### src/rtl/tlb_op_unit_if.sv
// Handshake and CSR bundle between the EX privileged sequencer (master) and
// the TLB maintenance unit (slave).
interface tlb_op_unit_if #(
  parameter int unsigned TLB_NUM = 16
);
  localparam int unsigned IW = $clog2(TLB_NUM);

  logic          tlbsrch_valid;
  logic          tlbrd_valid;
  logic          tlbwr_valid;
  logic          tlbfill_valid;
  logic          invtlb_valid;
  logic          tlbsrch_ready;
  logic          tlbrd_ready;
  logic          tlbwr_ready;
  logic          tlbfill_ready;
  logic          invtlb_ready;
  logic [4:0]    invtlb_op;
  logic [31:0]   invtlb_asid;
  logic [18:0]   invtlb_va;
  logic [31:0]   csr_tlbidx;
  logic [31:0]   csr_tlbehi;
  logic [31:0]   csr_tlbelo0;
  logic [31:0]   csr_tlbelo1;
  logic [9:0]    csr_asid;
  logic [5:0]    csr_estat_ecode;
  logic          srch_wen;
  logic          srch_ne;
  logic [IW-1:0] srch_idx;
  logic          rd_wen;
  logic [31:0]   rd_tlbidx;
  logic [31:0]   rd_tlbehi;
  logic [31:0]   rd_tlbelo0;
  logic [31:0]   rd_tlbelo1;
  logic [9:0]    rd_asid;

  modport master (
    output tlbsrch_valid, tlbrd_valid, tlbwr_valid, tlbfill_valid, invtlb_valid,
    output invtlb_op, invtlb_asid, invtlb_va,
    output csr_tlbidx, csr_tlbehi, csr_tlbelo0, csr_tlbelo1, csr_asid, csr_estat_ecode,
    input  tlbsrch_ready, tlbrd_ready, tlbwr_ready, tlbfill_ready, invtlb_ready,
    input  srch_wen, srch_ne, srch_idx,
    input  rd_wen, rd_tlbidx, rd_tlbehi, rd_tlbelo0, rd_tlbelo1, rd_asid
  );

  modport slave (
    input  tlbsrch_valid, tlbrd_valid, tlbwr_valid, tlbfill_valid, invtlb_valid,
    input  invtlb_op, invtlb_asid, invtlb_va,
    input  csr_tlbidx, csr_tlbehi, csr_tlbelo0, csr_tlbelo1, csr_asid, csr_estat_ecode,
    output tlbsrch_ready, tlbrd_ready, tlbwr_ready, tlbfill_ready, invtlb_ready,
    output srch_wen, srch_ne, srch_idx,
    output rd_wen, rd_tlbidx, rd_tlbehi, rd_tlbelo0, rd_tlbelo1, rd_asid
  );
endinterface

### src/rtl/tlb_op_unit.sv
// TLB entry array plus a multi-cycle engine for TLBSRCH/TLBRD/TLBWR/TLBFILL/INVTLB.
// Searches and invalidations scan one entry per cycle.
module tlb_op_unit #(
  parameter int unsigned TLB_NUM = 16
) (
  input logic          clk,
  input logic          rst,
  tlb_op_unit_if.slave bus
);
  localparam int unsigned IW = $clog2(TLB_NUM);
  localparam logic [IW-1:0] LastIdx = IW'(TLB_NUM - 1);

  typedef struct packed {
    logic [19:0] ppn;
    logic [1:0]  plv;
    logic [1:0]  mat;
    logic        d;
    logic        v;
  } page_t;

  typedef struct packed {
    logic [18:0] vppn;
    logic [5:0]  ps;
    logic        g;
    logic [9:0]  asid;
    page_t       p0;
    page_t       p1;
  } entry_t;

  typedef enum logic [2:0] {StIdle, StSrchScan, StRd, StWr, StInvScan, StDone} state_e;
  typedef enum logic [2:0] {OpSrch, OpRd, OpWr, OpFill, OpInv} op_e;

  function automatic logic vppn_match(input logic [5:0] ps, input logic [18:0] ev,
                                      input logic [18:0] va);
    if (ps == 6'd21) return ev[18:9] == va[18:9];
    return ev == va;
  endfunction

  function automatic page_t to_page(input logic [31:0] elo);
    return '{ppn: elo[27:8], plv: elo[3:2], mat: elo[5:4], d: elo[1], v: elo[0]};
  endfunction

  function automatic logic [31:0] to_elo(input page_t p, input logic g);
    return {4'b0, p.ppn, 1'b0, g, p.mat, p.plv, p.d, p.v};
  endfunction

  state_e        state_q, state_d;
  op_e           op_q, op_d;
  logic [IW-1:0] ptr_q, ptr_d;
  logic [IW-1:0] fill_cnt_q;
  logic          accept;

  // Request fields captured on accept
  logic [IW-1:0] tgt_q;
  logic [5:0]    ps_q;
  logic          ne_q;
  logic [18:0]   vppn_q;
  page_t         p0_q, p1_q;
  logic          g_q;
  logic [9:0]    asid_q;
  logic          force_e_q;
  logic [4:0]    inv_op_q;
  logic [9:0]    inv_asid_q;
  logic [18:0]   inv_va_q;

  entry_t             entry_q [TLB_NUM];
  logic [TLB_NUM-1:0] e_q;

  logic          srch_ne_q;
  logic [IW-1:0] srch_idx_q;
  logic [31:0]   rd_tlbidx_q, rd_tlbehi_q, rd_tlbelo0_q, rd_tlbelo1_q;
  logic [9:0]    rd_asid_q;

  entry_t cur, rd_ent;
  logic   srch_hit, srch_end, inv_hit, asid_eq, va_eq, wr_en, inv_clr, done;

  logic unused_bits;
  assign unused_bits = ^{bus.csr_tlbidx[30], bus.csr_tlbidx[23:IW], bus.csr_tlbehi[12:0],
                         bus.csr_tlbelo0[31:28], bus.csr_tlbelo0[7],
                         bus.csr_tlbelo1[31:28], bus.csr_tlbelo1[7], bus.invtlb_asid[31:10]};

  assign cur      = entry_q[ptr_q];
  assign rd_ent   = entry_q[tgt_q];
  assign srch_hit = e_q[ptr_q] && vppn_match(cur.ps, cur.vppn, vppn_q) &&
                    (cur.g || cur.asid == asid_q);
  assign srch_end = srch_hit || (ptr_q == LastIdx);
  assign asid_eq  = cur.asid == inv_asid_q;
  assign va_eq    = vppn_match(cur.ps, cur.vppn, inv_va_q);

  always_comb begin
    inv_hit = 1'b0;
    case (inv_op_q)
      5'd0, 5'd1: inv_hit = 1'b1;
      5'd2:       inv_hit = cur.g;
      5'd3:       inv_hit = !cur.g;
      5'd4:       inv_hit = !cur.g && asid_eq;
      5'd5:       inv_hit = !cur.g && asid_eq && va_eq;
      5'd6:       inv_hit = (cur.g || asid_eq) && va_eq;
      default:    inv_hit = 1'b0;
    endcase
  end

  always_comb begin
    state_d = state_q;
    op_d    = op_q;
    ptr_d   = ptr_q;
    accept  = 1'b0;
    case (state_q)
      StIdle: begin
        ptr_d = '0;
        // Fixed priority; losing valids in the same cycle are simply dropped
        if (bus.tlbsrch_valid) begin
          state_d = StSrchScan; op_d = OpSrch; accept = 1'b1;
        end else if (bus.tlbrd_valid) begin
          state_d = StRd;       op_d = OpRd;   accept = 1'b1;
        end else if (bus.tlbwr_valid) begin
          state_d = StWr;       op_d = OpWr;   accept = 1'b1;
        end else if (bus.tlbfill_valid) begin
          state_d = StWr;       op_d = OpFill; accept = 1'b1;
        end else if (bus.invtlb_valid) begin
          state_d = StInvScan;  op_d = OpInv;  accept = 1'b1;
        end
      end
      StSrchScan: begin
        if (srch_end) state_d = StDone;
        else          ptr_d   = ptr_q + 1'b1;
      end
      StRd, StWr: state_d = StDone;
      StInvScan: begin
        if (ptr_q == LastIdx) state_d = StDone;
        else                  ptr_d   = ptr_q + 1'b1;
      end
      StDone:  state_d = StIdle;
      default: state_d = StIdle;
    endcase
  end

  always_ff @(posedge clk or posedge rst) begin
    if (rst) state_q <= StIdle;
    else     state_q <= state_d;
  end

  always_ff @(posedge clk or posedge rst) begin
    if (rst) begin
      op_q         <= OpSrch;
      ptr_q        <= '0;
      fill_cnt_q   <= '0;
      tgt_q        <= '0;
      ps_q         <= '0;
      ne_q         <= 1'b0;
      vppn_q       <= '0;
      p0_q         <= '0;
      p1_q         <= '0;
      g_q          <= 1'b0;
      asid_q       <= '0;
      force_e_q    <= 1'b0;
      inv_op_q     <= '0;
      inv_asid_q   <= '0;
      inv_va_q     <= '0;
      srch_ne_q    <= 1'b0;
      srch_idx_q   <= '0;
      rd_tlbidx_q  <= '0;
      rd_tlbehi_q  <= '0;
      rd_tlbelo0_q <= '0;
      rd_tlbelo1_q <= '0;
      rd_asid_q    <= '0;
    end else begin
      fill_cnt_q <= fill_cnt_q + 1'b1;
      op_q       <= op_d;
      ptr_q      <= ptr_d;
      if (accept) begin
        tgt_q      <= (op_d == OpFill) ? fill_cnt_q : bus.csr_tlbidx[IW-1:0];
        ps_q       <= bus.csr_tlbidx[29:24];
        ne_q       <= bus.csr_tlbidx[31];
        vppn_q     <= bus.csr_tlbehi[31:13];
        p0_q       <= to_page(bus.csr_tlbelo0);
        p1_q       <= to_page(bus.csr_tlbelo1);
        g_q        <= bus.csr_tlbelo0[6] & bus.csr_tlbelo1[6];
        asid_q     <= bus.csr_asid;
        force_e_q  <= bus.csr_estat_ecode == 6'h3F;
        inv_op_q   <= bus.invtlb_op;
        inv_asid_q <= bus.invtlb_asid[9:0];
        inv_va_q   <= bus.invtlb_va;
      end
      if (state_q == StSrchScan && srch_end) begin
        srch_ne_q  <= !srch_hit;
        srch_idx_q <= srch_hit ? ptr_q : '0;
      end
      if (state_q == StRd) begin
        if (e_q[tgt_q]) begin
          rd_tlbidx_q  <= {2'b00, rd_ent.ps, {(24 - IW){1'b0}}, tgt_q};
          rd_tlbehi_q  <= {rd_ent.vppn, 13'b0};
          rd_tlbelo0_q <= to_elo(rd_ent.p0, rd_ent.g);
          rd_tlbelo1_q <= to_elo(rd_ent.p1, rd_ent.g);
          rd_asid_q    <= rd_ent.asid;
        end else begin
          rd_tlbidx_q  <= 32'h8000_0000;
          rd_tlbehi_q  <= '0;
          rd_tlbelo0_q <= '0;
          rd_tlbelo1_q <= '0;
          rd_asid_q    <= '0;
        end
      end
    end
  end

  assign wr_en   = state_q == StWr;
  assign inv_clr = (state_q == StInvScan) && inv_hit;

  always_ff @(posedge clk or posedge rst) begin
    if (rst)          e_q        <= '0;
    else if (wr_en)   e_q[tgt_q] <= force_e_q | ~ne_q;
    else if (inv_clr) e_q[ptr_q] <= 1'b0;
  end

  // Payload only matters while E=1, so it needs no reset
  always_ff @(posedge clk) begin
    if (wr_en) begin
      entry_q[tgt_q] <= '{vppn: vppn_q, ps: ps_q, g: g_q, asid: asid_q, p0: p0_q, p1: p1_q};
    end
  end

  assign done              = state_q == StDone;
  assign bus.tlbsrch_ready = done && (op_q == OpSrch);
  assign bus.tlbrd_ready   = done && (op_q == OpRd);
  assign bus.tlbwr_ready   = done && (op_q == OpWr);
  assign bus.tlbfill_ready = done && (op_q == OpFill);
  assign bus.invtlb_ready  = done && (op_q == OpInv);

  assign bus.srch_wen   = bus.tlbsrch_ready;
  assign bus.srch_ne    = bus.tlbsrch_ready & srch_ne_q;
  assign bus.srch_idx   = bus.tlbsrch_ready ? srch_idx_q : '0;
  assign bus.rd_wen     = bus.tlbrd_ready;
  assign bus.rd_tlbidx  = bus.tlbrd_ready ? rd_tlbidx_q : '0;
  assign bus.rd_tlbehi  = bus.tlbrd_ready ? rd_tlbehi_q : '0;
  assign bus.rd_tlbelo0 = bus.tlbrd_ready ? rd_tlbelo0_q : '0;
  assign bus.rd_tlbelo1 = bus.tlbrd_ready ? rd_tlbelo1_q : '0;
  assign bus.rd_asid    = bus.tlbrd_ready ? rd_asid_q : '0;
endmodule

### src/flat_wrapper.sv
// flat-port wrapper written by rule: the top's interface ports become plain ports
module tlb_op_unit_flat 
#(
  parameter int unsigned TLB_NUM = 16
)
  (clk, rst, bus_tlbsrch_valid, bus_tlbrd_valid, bus_tlbwr_valid, bus_tlbfill_valid, bus_invtlb_valid, bus_invtlb_op, bus_invtlb_asid, bus_invtlb_va, bus_csr_tlbidx, bus_csr_tlbehi, bus_csr_tlbelo0, bus_csr_tlbelo1, bus_csr_asid, bus_csr_estat_ecode, bus_tlbsrch_ready, bus_tlbrd_ready, bus_tlbwr_ready, bus_tlbfill_ready, bus_invtlb_ready, bus_srch_wen, bus_srch_ne, bus_srch_idx, bus_rd_wen, bus_rd_tlbidx, bus_rd_tlbehi, bus_rd_tlbelo0, bus_rd_tlbelo1, bus_rd_asid);
  tlb_op_unit_if #(.TLB_NUM(TLB_NUM)) bus_i ();
  input logic clk;
  input logic rst;
  input wire logic [$bits(bus_i.tlbsrch_valid)-1:0] bus_tlbsrch_valid;
  input wire logic [$bits(bus_i.tlbrd_valid)-1:0] bus_tlbrd_valid;
  input wire logic [$bits(bus_i.tlbwr_valid)-1:0] bus_tlbwr_valid;
  input wire logic [$bits(bus_i.tlbfill_valid)-1:0] bus_tlbfill_valid;
  input wire logic [$bits(bus_i.invtlb_valid)-1:0] bus_invtlb_valid;
  input wire logic [$bits(bus_i.invtlb_op)-1:0] bus_invtlb_op;
  input wire logic [$bits(bus_i.invtlb_asid)-1:0] bus_invtlb_asid;
  input wire logic [$bits(bus_i.invtlb_va)-1:0] bus_invtlb_va;
  input wire logic [$bits(bus_i.csr_tlbidx)-1:0] bus_csr_tlbidx;
  input wire logic [$bits(bus_i.csr_tlbehi)-1:0] bus_csr_tlbehi;
  input wire logic [$bits(bus_i.csr_tlbelo0)-1:0] bus_csr_tlbelo0;
  input wire logic [$bits(bus_i.csr_tlbelo1)-1:0] bus_csr_tlbelo1;
  input wire logic [$bits(bus_i.csr_asid)-1:0] bus_csr_asid;
  input wire logic [$bits(bus_i.csr_estat_ecode)-1:0] bus_csr_estat_ecode;
  output wire logic [$bits(bus_i.tlbsrch_ready)-1:0] bus_tlbsrch_ready;
  output wire logic [$bits(bus_i.tlbrd_ready)-1:0] bus_tlbrd_ready;
  output wire logic [$bits(bus_i.tlbwr_ready)-1:0] bus_tlbwr_ready;
  output wire logic [$bits(bus_i.tlbfill_ready)-1:0] bus_tlbfill_ready;
  output wire logic [$bits(bus_i.invtlb_ready)-1:0] bus_invtlb_ready;
  output wire logic [$bits(bus_i.srch_wen)-1:0] bus_srch_wen;
  output wire logic [$bits(bus_i.srch_ne)-1:0] bus_srch_ne;
  output wire logic [$bits(bus_i.srch_idx)-1:0] bus_srch_idx;
  output wire logic [$bits(bus_i.rd_wen)-1:0] bus_rd_wen;
  output wire logic [$bits(bus_i.rd_tlbidx)-1:0] bus_rd_tlbidx;
  output wire logic [$bits(bus_i.rd_tlbehi)-1:0] bus_rd_tlbehi;
  output wire logic [$bits(bus_i.rd_tlbelo0)-1:0] bus_rd_tlbelo0;
  output wire logic [$bits(bus_i.rd_tlbelo1)-1:0] bus_rd_tlbelo1;
  output wire logic [$bits(bus_i.rd_asid)-1:0] bus_rd_asid;
  assign bus_i.tlbsrch_valid = bus_tlbsrch_valid;
  assign bus_i.tlbrd_valid = bus_tlbrd_valid;
  assign bus_i.tlbwr_valid = bus_tlbwr_valid;
  assign bus_i.tlbfill_valid = bus_tlbfill_valid;
  assign bus_i.invtlb_valid = bus_invtlb_valid;
  assign bus_i.invtlb_op = bus_invtlb_op;
  assign bus_i.invtlb_asid = bus_invtlb_asid;
  assign bus_i.invtlb_va = bus_invtlb_va;
  assign bus_i.csr_tlbidx = bus_csr_tlbidx;
  assign bus_i.csr_tlbehi = bus_csr_tlbehi;
  assign bus_i.csr_tlbelo0 = bus_csr_tlbelo0;
  assign bus_i.csr_tlbelo1 = bus_csr_tlbelo1;
  assign bus_i.csr_asid = bus_csr_asid;
  assign bus_i.csr_estat_ecode = bus_csr_estat_ecode;
  assign bus_tlbsrch_ready = bus_i.tlbsrch_ready;
  assign bus_tlbrd_ready = bus_i.tlbrd_ready;
  assign bus_tlbwr_ready = bus_i.tlbwr_ready;
  assign bus_tlbfill_ready = bus_i.tlbfill_ready;
  assign bus_invtlb_ready = bus_i.invtlb_ready;
  assign bus_srch_wen = bus_i.srch_wen;
  assign bus_srch_ne = bus_i.srch_ne;
  assign bus_srch_idx = bus_i.srch_idx;
  assign bus_rd_wen = bus_i.rd_wen;
  assign bus_rd_tlbidx = bus_i.rd_tlbidx;
  assign bus_rd_tlbehi = bus_i.rd_tlbehi;
  assign bus_rd_tlbelo0 = bus_i.rd_tlbelo0;
  assign bus_rd_tlbelo1 = bus_i.rd_tlbelo1;
  assign bus_rd_asid = bus_i.rd_asid;
  tlb_op_unit #(.TLB_NUM(TLB_NUM)) u_core (.clk(clk), .rst(rst), .bus(bus_i));
endmodule
### config.mk
export PLATFORM = ihp-sg13g2
export DESIGN_NAME = tlb_op_unit_flat
export DESIGN_NICKNAME = d
export VERILOG_FILES = /design/src/rtl/tlb_op_unit_if.sv /design/src/rtl/tlb_op_unit.sv /design/src/flat_wrapper.sv
export SDC_FILE = /design/constraint.sdc
export NUM_CORES = 2
export LEC_CHECK = 0
export BUFFER_PORTS_ARGS = -buffer_cell sg13g2_buf_2
export CAP_MARGIN = 20
export CORE_UTILIZATION = 55
export DETAILED_ROUTE_END_ITERATION = 12
export PLACE_DENSITY = 0.84
export RECOVER_POWER = 50
export SYNTH_ARGS = -nofsm -noshare
export SYNTH_HDL_FRONTEND = slang
export SYNTH_SLANG_ARGS = --single-unit
### constraint.sdc
create_clock -name clk -period 5.2 [get_ports clk]
set_clock_uncertainty 0.1 [all_clocks]
set_input_delay 0.78 -clock clk [delete_from_list [all_inputs] [get_ports clk]]
set_output_delay 0.78 -clock clk [all_outputs]
set_load 0.02 [all_outputs]
== After elaboration in Yosys (flattened, before gate mapping) ==
Memory sizes are Yosys's and may differ from the RTL's.
Index checks and enable logic that the tools add are counted.

* Register bits after elaboration: 301
* Bits in latches: 0
* Bits in writable memories: 1408
* Memory bits (read-only): 0
* Input bits: 207
* Output and inout port bits: 150
* Logic and storage cells: 158
* Memories kept: 1

* $add $sub $neg: 2
* Multiply operators: 0
* Divide/modulo/power cells: 0
* Magnitude comparators: 4
* Eq/ne operators: 30
* Shifts and indexed selects: 0
* Multiplexer cells: 55
* Bitwise gates (word level): 6
* Reduce and logical (&&, ||, !) cells: 28

{| class="wikitable"
|+ Memories
! name !! words !! width !! read ports !! clocked after memory_dff !! wr ports !! line !! text
|-
| u_core.entry_q || 16 || 88 || 2 || 0 || 1 || tlb_op_unit.sv:66 || <nowiki>entry_t entry_q [TLB_NUM];</nowiki>
|}

{| class="wikitable"
|+ Operators by type and width
! operator !! number
|-
| $mux W32 || 6
|-
| $mux W28 || 2
|-
| $eq A10 B10 Y1 || 4
|-
| $mux W3 || 13
|-
| $eq A19 B19 Y1 || 2
|-
| $mux W16 || 2
|-
| $mux W10 || 2
|-
| $mux W4 || 5
|-
| $mux W1 || 17
|-
| $and A16 B16 Y16 || 1
|-
| $bwmux W16 || 1
|-
| $not A16 Y16 || 1
|-
| $eq A3 B2 Y1 const B || 5
|-
| $eq A5 B3 Y1 const B || 3
|-
| $logic_and A1 B1 Y1 || 14
|-
| $pmux W3 S4 || 1
|-
| $pmux W4 S3 || 1
|-
| $eq A5 B2 Y1 const B || 2
|-
| $lt A4 B5 Y1 const B || 2
|-
| $eq A3 B3 Y1 const B || 3
|-
| $add A4 B1 Y4 const B || 2
|-
| $bmux W1 S4 || 2
|-
| $demux W1 S4 || 2
|-
| $ge A4 B1 Y1 const B || 2
|-
| 20 further kinds || 30
|}

== Depth between registers and ports, before layout ==
An unclocked memory read counts as a cell.

* Depth after elaboration: 9
* Mapped depth: 16
* Gate-level depth less buffers: 10

== Worst setup path before layout ==
OpenSTA, ideal clock, no wires.

* Kind: reg2out
* From: reg u_core.state_q[1]
* To: out bus_rd_tlbelo1[6]
* Data arrival time: 1.327 ns
* Required time: 4.320 ns
* Setup slack: 2.993 ns
* Cell stages (with the launch flop): 11
* Path through: dfrbpq_1 > buf_1 > inv_1 > nand3_1 > nor2_1 > and3_1 > buf_1 > buf_2 > buf_1 > and2_1 > buf_1

* Word-level cells in the longest chain between the ends: 3

{| class="wikitable"
|+ Ends and longest elaborated chain
! element !! line !! text
|-
| start: declaration || tlb_op_unit.sv:47 || <nowiki>state_e state_q, state_d;</nowiki>
|-
| start signal: assignment || tlb_op_unit.sv:139 || <nowiki>if (rst) state_q <= StIdle;</nowiki>
|-
| start signal: assignment || tlb_op_unit.sv:140 || <nowiki>else state_q <= state_d;</nowiki>
|-
| $eq A3 B3 Y1 || tlb_op_unit.sv:223 || <nowiki>assign done = state_q == StDone;</nowiki>
|-
| $logic_and A1 B1 Y1 || tlb_op_unit.sv:225 || <nowiki>assign bus.tlbrd_ready = done && (op_q == OpRd);</nowiki>
|-
| $mux W32 || tlb_op_unit.sv:237 || <nowiki>assign bus.rd_tlbelo1 = bus.tlbrd_ready ? rd_tlbelo1_q : '0;</nowiki>
|-
| end: declaration || flat_wrapper.sv:36 || <nowiki>output wire logic [$bits(bus_i.rd_tlbelo1)-1:0] bus_rd_tlbelo1;</nowiki>
|}

No other way between the ends.

== Final worst setup path ==
* From: reg u_core.ptr_q[1]
* To: reg u_core.srch_idx_q[3]

* Word-level cells in the longest chain between the ends: 8
* Elaborated cells on any way between the ends: 17

{| class="wikitable"
|+ Ends and longest elaborated chain
! element !! line !! text
|-
| start: declaration || tlb_op_unit.sv:49 || <nowiki>logic [IW-1:0] ptr_q, ptr_d;</nowiki>
|-
| start signal: assignment || tlb_op_unit.sv:170 || <nowiki>ptr_q <= ptr_d;</nowiki>
|-
| $mem_v2 Z16 W88 || -- ||
|-
| $eq A10 B10 Y1 / $eq A6 B5 Y1 (equally long branches) || tlb_op_unit.sv:35 || <nowiki>if (ps == 6'd21) return ev[18:9] == va[18:9];</nowiki>
|-
| $mux W1 || tlb_op_unit.sv:35 ||
|-
| $mux W1 || tlb_op_unit.sv:36 || <nowiki>return ev == va;</nowiki>
|-
| $logic_and A1 B1 Y1 (2 in series) || tlb_op_unit.sv:84 || <nowiki>assign srch_hit = e_q[ptr_q] && vppn_match(cur.ps, cur.vppn, vppn_q) &&</nowiki>
|-
| $logic_or A1 B1 Y1 || tlb_op_unit.sv:86 || <nowiki>assign srch_end = srch_hit || (ptr_q == LastIdx);</nowiki>
|-
| $logic_and A1 B1 Y1 || tlb_op_unit.sv:185 || <nowiki>if (state_q == StSrchScan && srch_end) begin</nowiki>
|-
| end signal: assignment || tlb_op_unit.sv:187 || <nowiki>srch_idx_q <= srch_hit ? ptr_q : '0;</nowiki>
|-
| end: declaration || tlb_op_unit.sv:70 || <nowiki>logic [IW-1:0] srch_idx_q;</nowiki>
|}

Parallel ways exist; a longest one is shown, timed or not. The select of a mux whose other input is x is not followed.
A chain may end at the register's enable or synchronous reset.

==> flow_metrics.py <==
metrics = {
    "sta": {
        "slew_headroom_pct": 46.1,
        "setup_violations": 0,
        "fin_crit_sh_pct": 73.4,
        "hold_violations": 0,
        "slew_violations": 0,
        "tns_ns": 0,
        "drv_fanout": 2,
        "fmax_mhz": 262,
        "tightestPinTransition_ns": 1.35,
        "rsz0062_at_grt": "false",
        "period_minus_slack_ns": 3.82,
    },
    "cells_and_area": {
        "layout_common_cells": "1668 x mux2_1, 1664 x dfrbpq_1, 1408 x tiehi",
        "layout.nets": 7614,
        "finish.utilization_pct": 64.6,
        "drive_above_1_share_pct": 6.83,
        "final_common_cell": "mux2_1",
        "area_growth_pct": 17.0,
    },
    "clock_network": {
        "cts_buffer_depth": 4,
        "cts_buffers": 257,
        "htreeDepth": 5,
        "postCtsSetupRepairBufs": 0,
        "clkTransAtPathRegs_ns": 0.02,
        "cts_tree": "done",
        "cts_hold_buf": 0,
        "insertion_delay_ns": 0.47,
        "cts_resized": 0,
        "root_buffer": "buf_16",
        "cts_sinks": 1664,
    },
    "placement": {
        "dp_hpwl_um": 214000,
        "place.gp.congestion": 0.478,
        "numPortBuffers": 246,
    },
    "pwr": {
        "swShare_pct": 22.2,
        "p_per_area_nw_per_um2": 289,
        "internal_power_mw": 38.5,
        "vdd_drop_max_mv": 7.39,
        "seq_power_share_pct": 49.9,
        "leakagePower_nw": 7150,
        "p_comb_share_pct": 26.9,
        "pwr-share-clk_pct": 23.2,
        "power.switching_mw": 11.0,
    },
    "die": {
        "ios": 357,
        "core_area_um2": 265000,
        "dieWidth_um": 551,
        "core.rowCount": 136,
        "start_util_pct": 55.2,
        "die_h_um": 551,
        "die-area_um2": 303000,
        "taps": 0,
    },
    "grt": {
        "antenna_found_initial": 1,
        "grt_pass1_vias": 52600,
        "grt_pass1_wl_um": 428000,
        "grt_overflow": 0,
        "grt_usage_pct": 12.0,
        "grt_start_max_net_pins": 17,
    },
    "synth": {
        "netlist_instances": 5332,
        "synth_area_um2": 146000,
        "yosysTopAreaCell": "dfrbpq_1",
        "synth_cell_types": 36,
        "synth.area.top_cells": "dfrbpq_1 56%, mux2_1 21%, mux4_1 14%, buf_1 2.3%, a22oi_1 0.93%",
        "synth_top_area_share_pct": 55.8,
        "syn_area_per_cell_um2": 27.4,
        "ys_warn_count": 1,
        "ys_seq_elements": 1664,
        "synth_seq_area_share_pct": 55.8,
    },
    "routing": {
        "drt_wl_total_um": 291000,
        "detail_route.wl_per_cell_um": 39.2,
        "avgViaCountPerCell": 6.61,
        "drtIter0Drc": 2690,
        "ant_nets": 0,
        "drt_drc_violations_left": 0,
        "drt_pass1_iterations": 5,
        "route.vias.total": 49100,
    },
    "worst_setup_path": {
        "endpoint_kind": "flop",
        "required_ns": 5.43,
        "crit_type": "flop to flop",
        "cp-start-kind": "flop",
        "arrival_ns": 4.05,
        "path_max_fanout": 8,
        "r2r_slack_ns": 1.38,
    },
    "outcome": {
        "violations": "fanout limit",
        "status": "finished, violations left",
    },
    "min_path": {
        "hp-class": "flop to flop",
    },
    "run": {
        "drv_cap": 0,
    },
}
final cells by class:
type / count / area [µm²]
Antenna cell: 1 / 5.44
Timing Repair Buffer: 1010 / 7740
Sequential cell: 1664 / 81500
Fill cell: 11100 / 93600
Clock buffer: 273 / 12400
Multi-Input combinational cell: 2904 / 58300
Tie cell: 1452 / 10500
Inverter: 118 / 648
Yosys cell counts, drive strengths merged:
| cell type | number |
|---|---|
| mux2 | 1668 |
| dfrbpq | 1664 |
| buf | 644 |
| mux4 | 556 |
| a22oi | 126 |
| inv | 118 |
| and2 | 112 |
| o21ai | 62 |
| nand2 | 56 |
| nor2 | 51 |
| xnor2 | 46 |
| a21oi | 38 |
| nand4 | 27 |
| nand3 | 25 |
| nor3 | 20 |
| xor2 | 20 |
| nor4 | 19 |
| nand2b | 17 |
| a21o | 12 |
| nand3b | 11 |
| nor2b | 11 |
| a221oi | 8 |
| or3 | 7 |
| or2 | 4 |
| or4 | 4 |
| and3 | 3 |
| and4 | 1 |
| tiehi | 1 |
| tielo | 1 |
final timing paths:
| kind | startpoint | endpoint | cells past startpoint |
|---|---|---|---|
| worst max-delay path | u_core.ptr_q[1]$_DFFE_PP0P_ | u_core.srch_idx_q[3]$_DFFE_PP0P_ | 13 |
| worst min-delay path | u_core.rd_tlbidx_q[3]$_DFFE_PP0P_ | u_core.rd_tlbidx_q[3]$_DFFE_PP0P_ | 2 |
| worst max register to register | u_core.ptr_q[1]$_DFFE_PP0P_ | u_core.srch_idx_q[3]$_DFFE_PP0P_ | 13 |
| worst min register to register | u_core.rd_tlbidx_q[3]$_DFFE_PP0P_ | u_core.rd_tlbidx_q[3]$_DFFE_PP0P_ | 2 |
| max in group asynchronous | rst | u_core.fill_cnt_q[0]$_DFF_PP0_ | 7 |
| min in group asynchronous | rst | u_core.p0_q[18]$_DFFE_PP0P_ | 2 |
worst max-delay path: stages, from the launching register on:
cell and delay [ns]:
dfrbpq_1 0.38, buf_2 0.28, buf_1 0.35, buf_1 0.33, mux4_1 0.31, a22oi_1 0.10
nand2_1 0.17, xnor2_1 0.12, and3_1 0.16, nand4_1 0.38, a221oi_1 0.57, o21ai_1 0.21
and2_1 0.13, a21o_1 0.10
cell families after synthesis:
kind of cell              synth area share, %
xor gates and xnor gates                0.655
and+or+nand+nor                          2.28
muxes                                    35.2
buffers and inverters                    4.37
DFF                                      55.8
other                                 0.00993
AOI/OAI and AO/OA                        1.75
power by group through the flow:
| stage | sequential, mW | combinational, mW | clock (mW) |
|---|---|---|---|
| floorplan | 23.7 | 11.3 | 0 |
| CTS | 24.7 | 13.3 | 11.5 |
| global route | 25.0 | 14.0 | 12.0 |
| detailed placement | 24.8 | 13.1 | 0 |
| finish | 24.7 | 13.3 | 11.5 |
| global placement | 24.6 | 12.9 | 0 |
per-layer routing:
layer   GRT usage (%)  vias to the layer above  routed length [µm]
Metal3           19.6                      988              130000
Metal4          0.337                       31                7570
Metal5         0.0190                        -                 343
Metal1              -                    24400                   -
Metal2           29.0                    23700              153000
flip-flops by register name (all words and copies together) (netlist names), 16 cells and up:
name                 flops
u_core.entry_q        1408
u_core.rd_tlbelo1_q     27
u_core.p0_q             26
u_core.p1_q             26
u_core.rd_tlbelo0_q     26
u_core.inv_va_q         19
u_core.rd_tlbehi_q      19
u_core.vppn_q           19
u_core.e_q              16
through the flow:
step	worst slack, ns	power, mW	cells	area, µm²	hold slack (ns)
after floorplan	1.92	35.0	6782	157000	0.160
after global placement	1.54	37.5	7148	159000	0.173
after detailed placement	1.55	37.9	7148	159000	0.187
after CTS	1.45	49.4	7421	171000	0.193
after global routing	1.13	51.0	7421	171000	0.195
final	1.38	49.5	7422	171000	0.185
(Power assumes the default switching activity.)
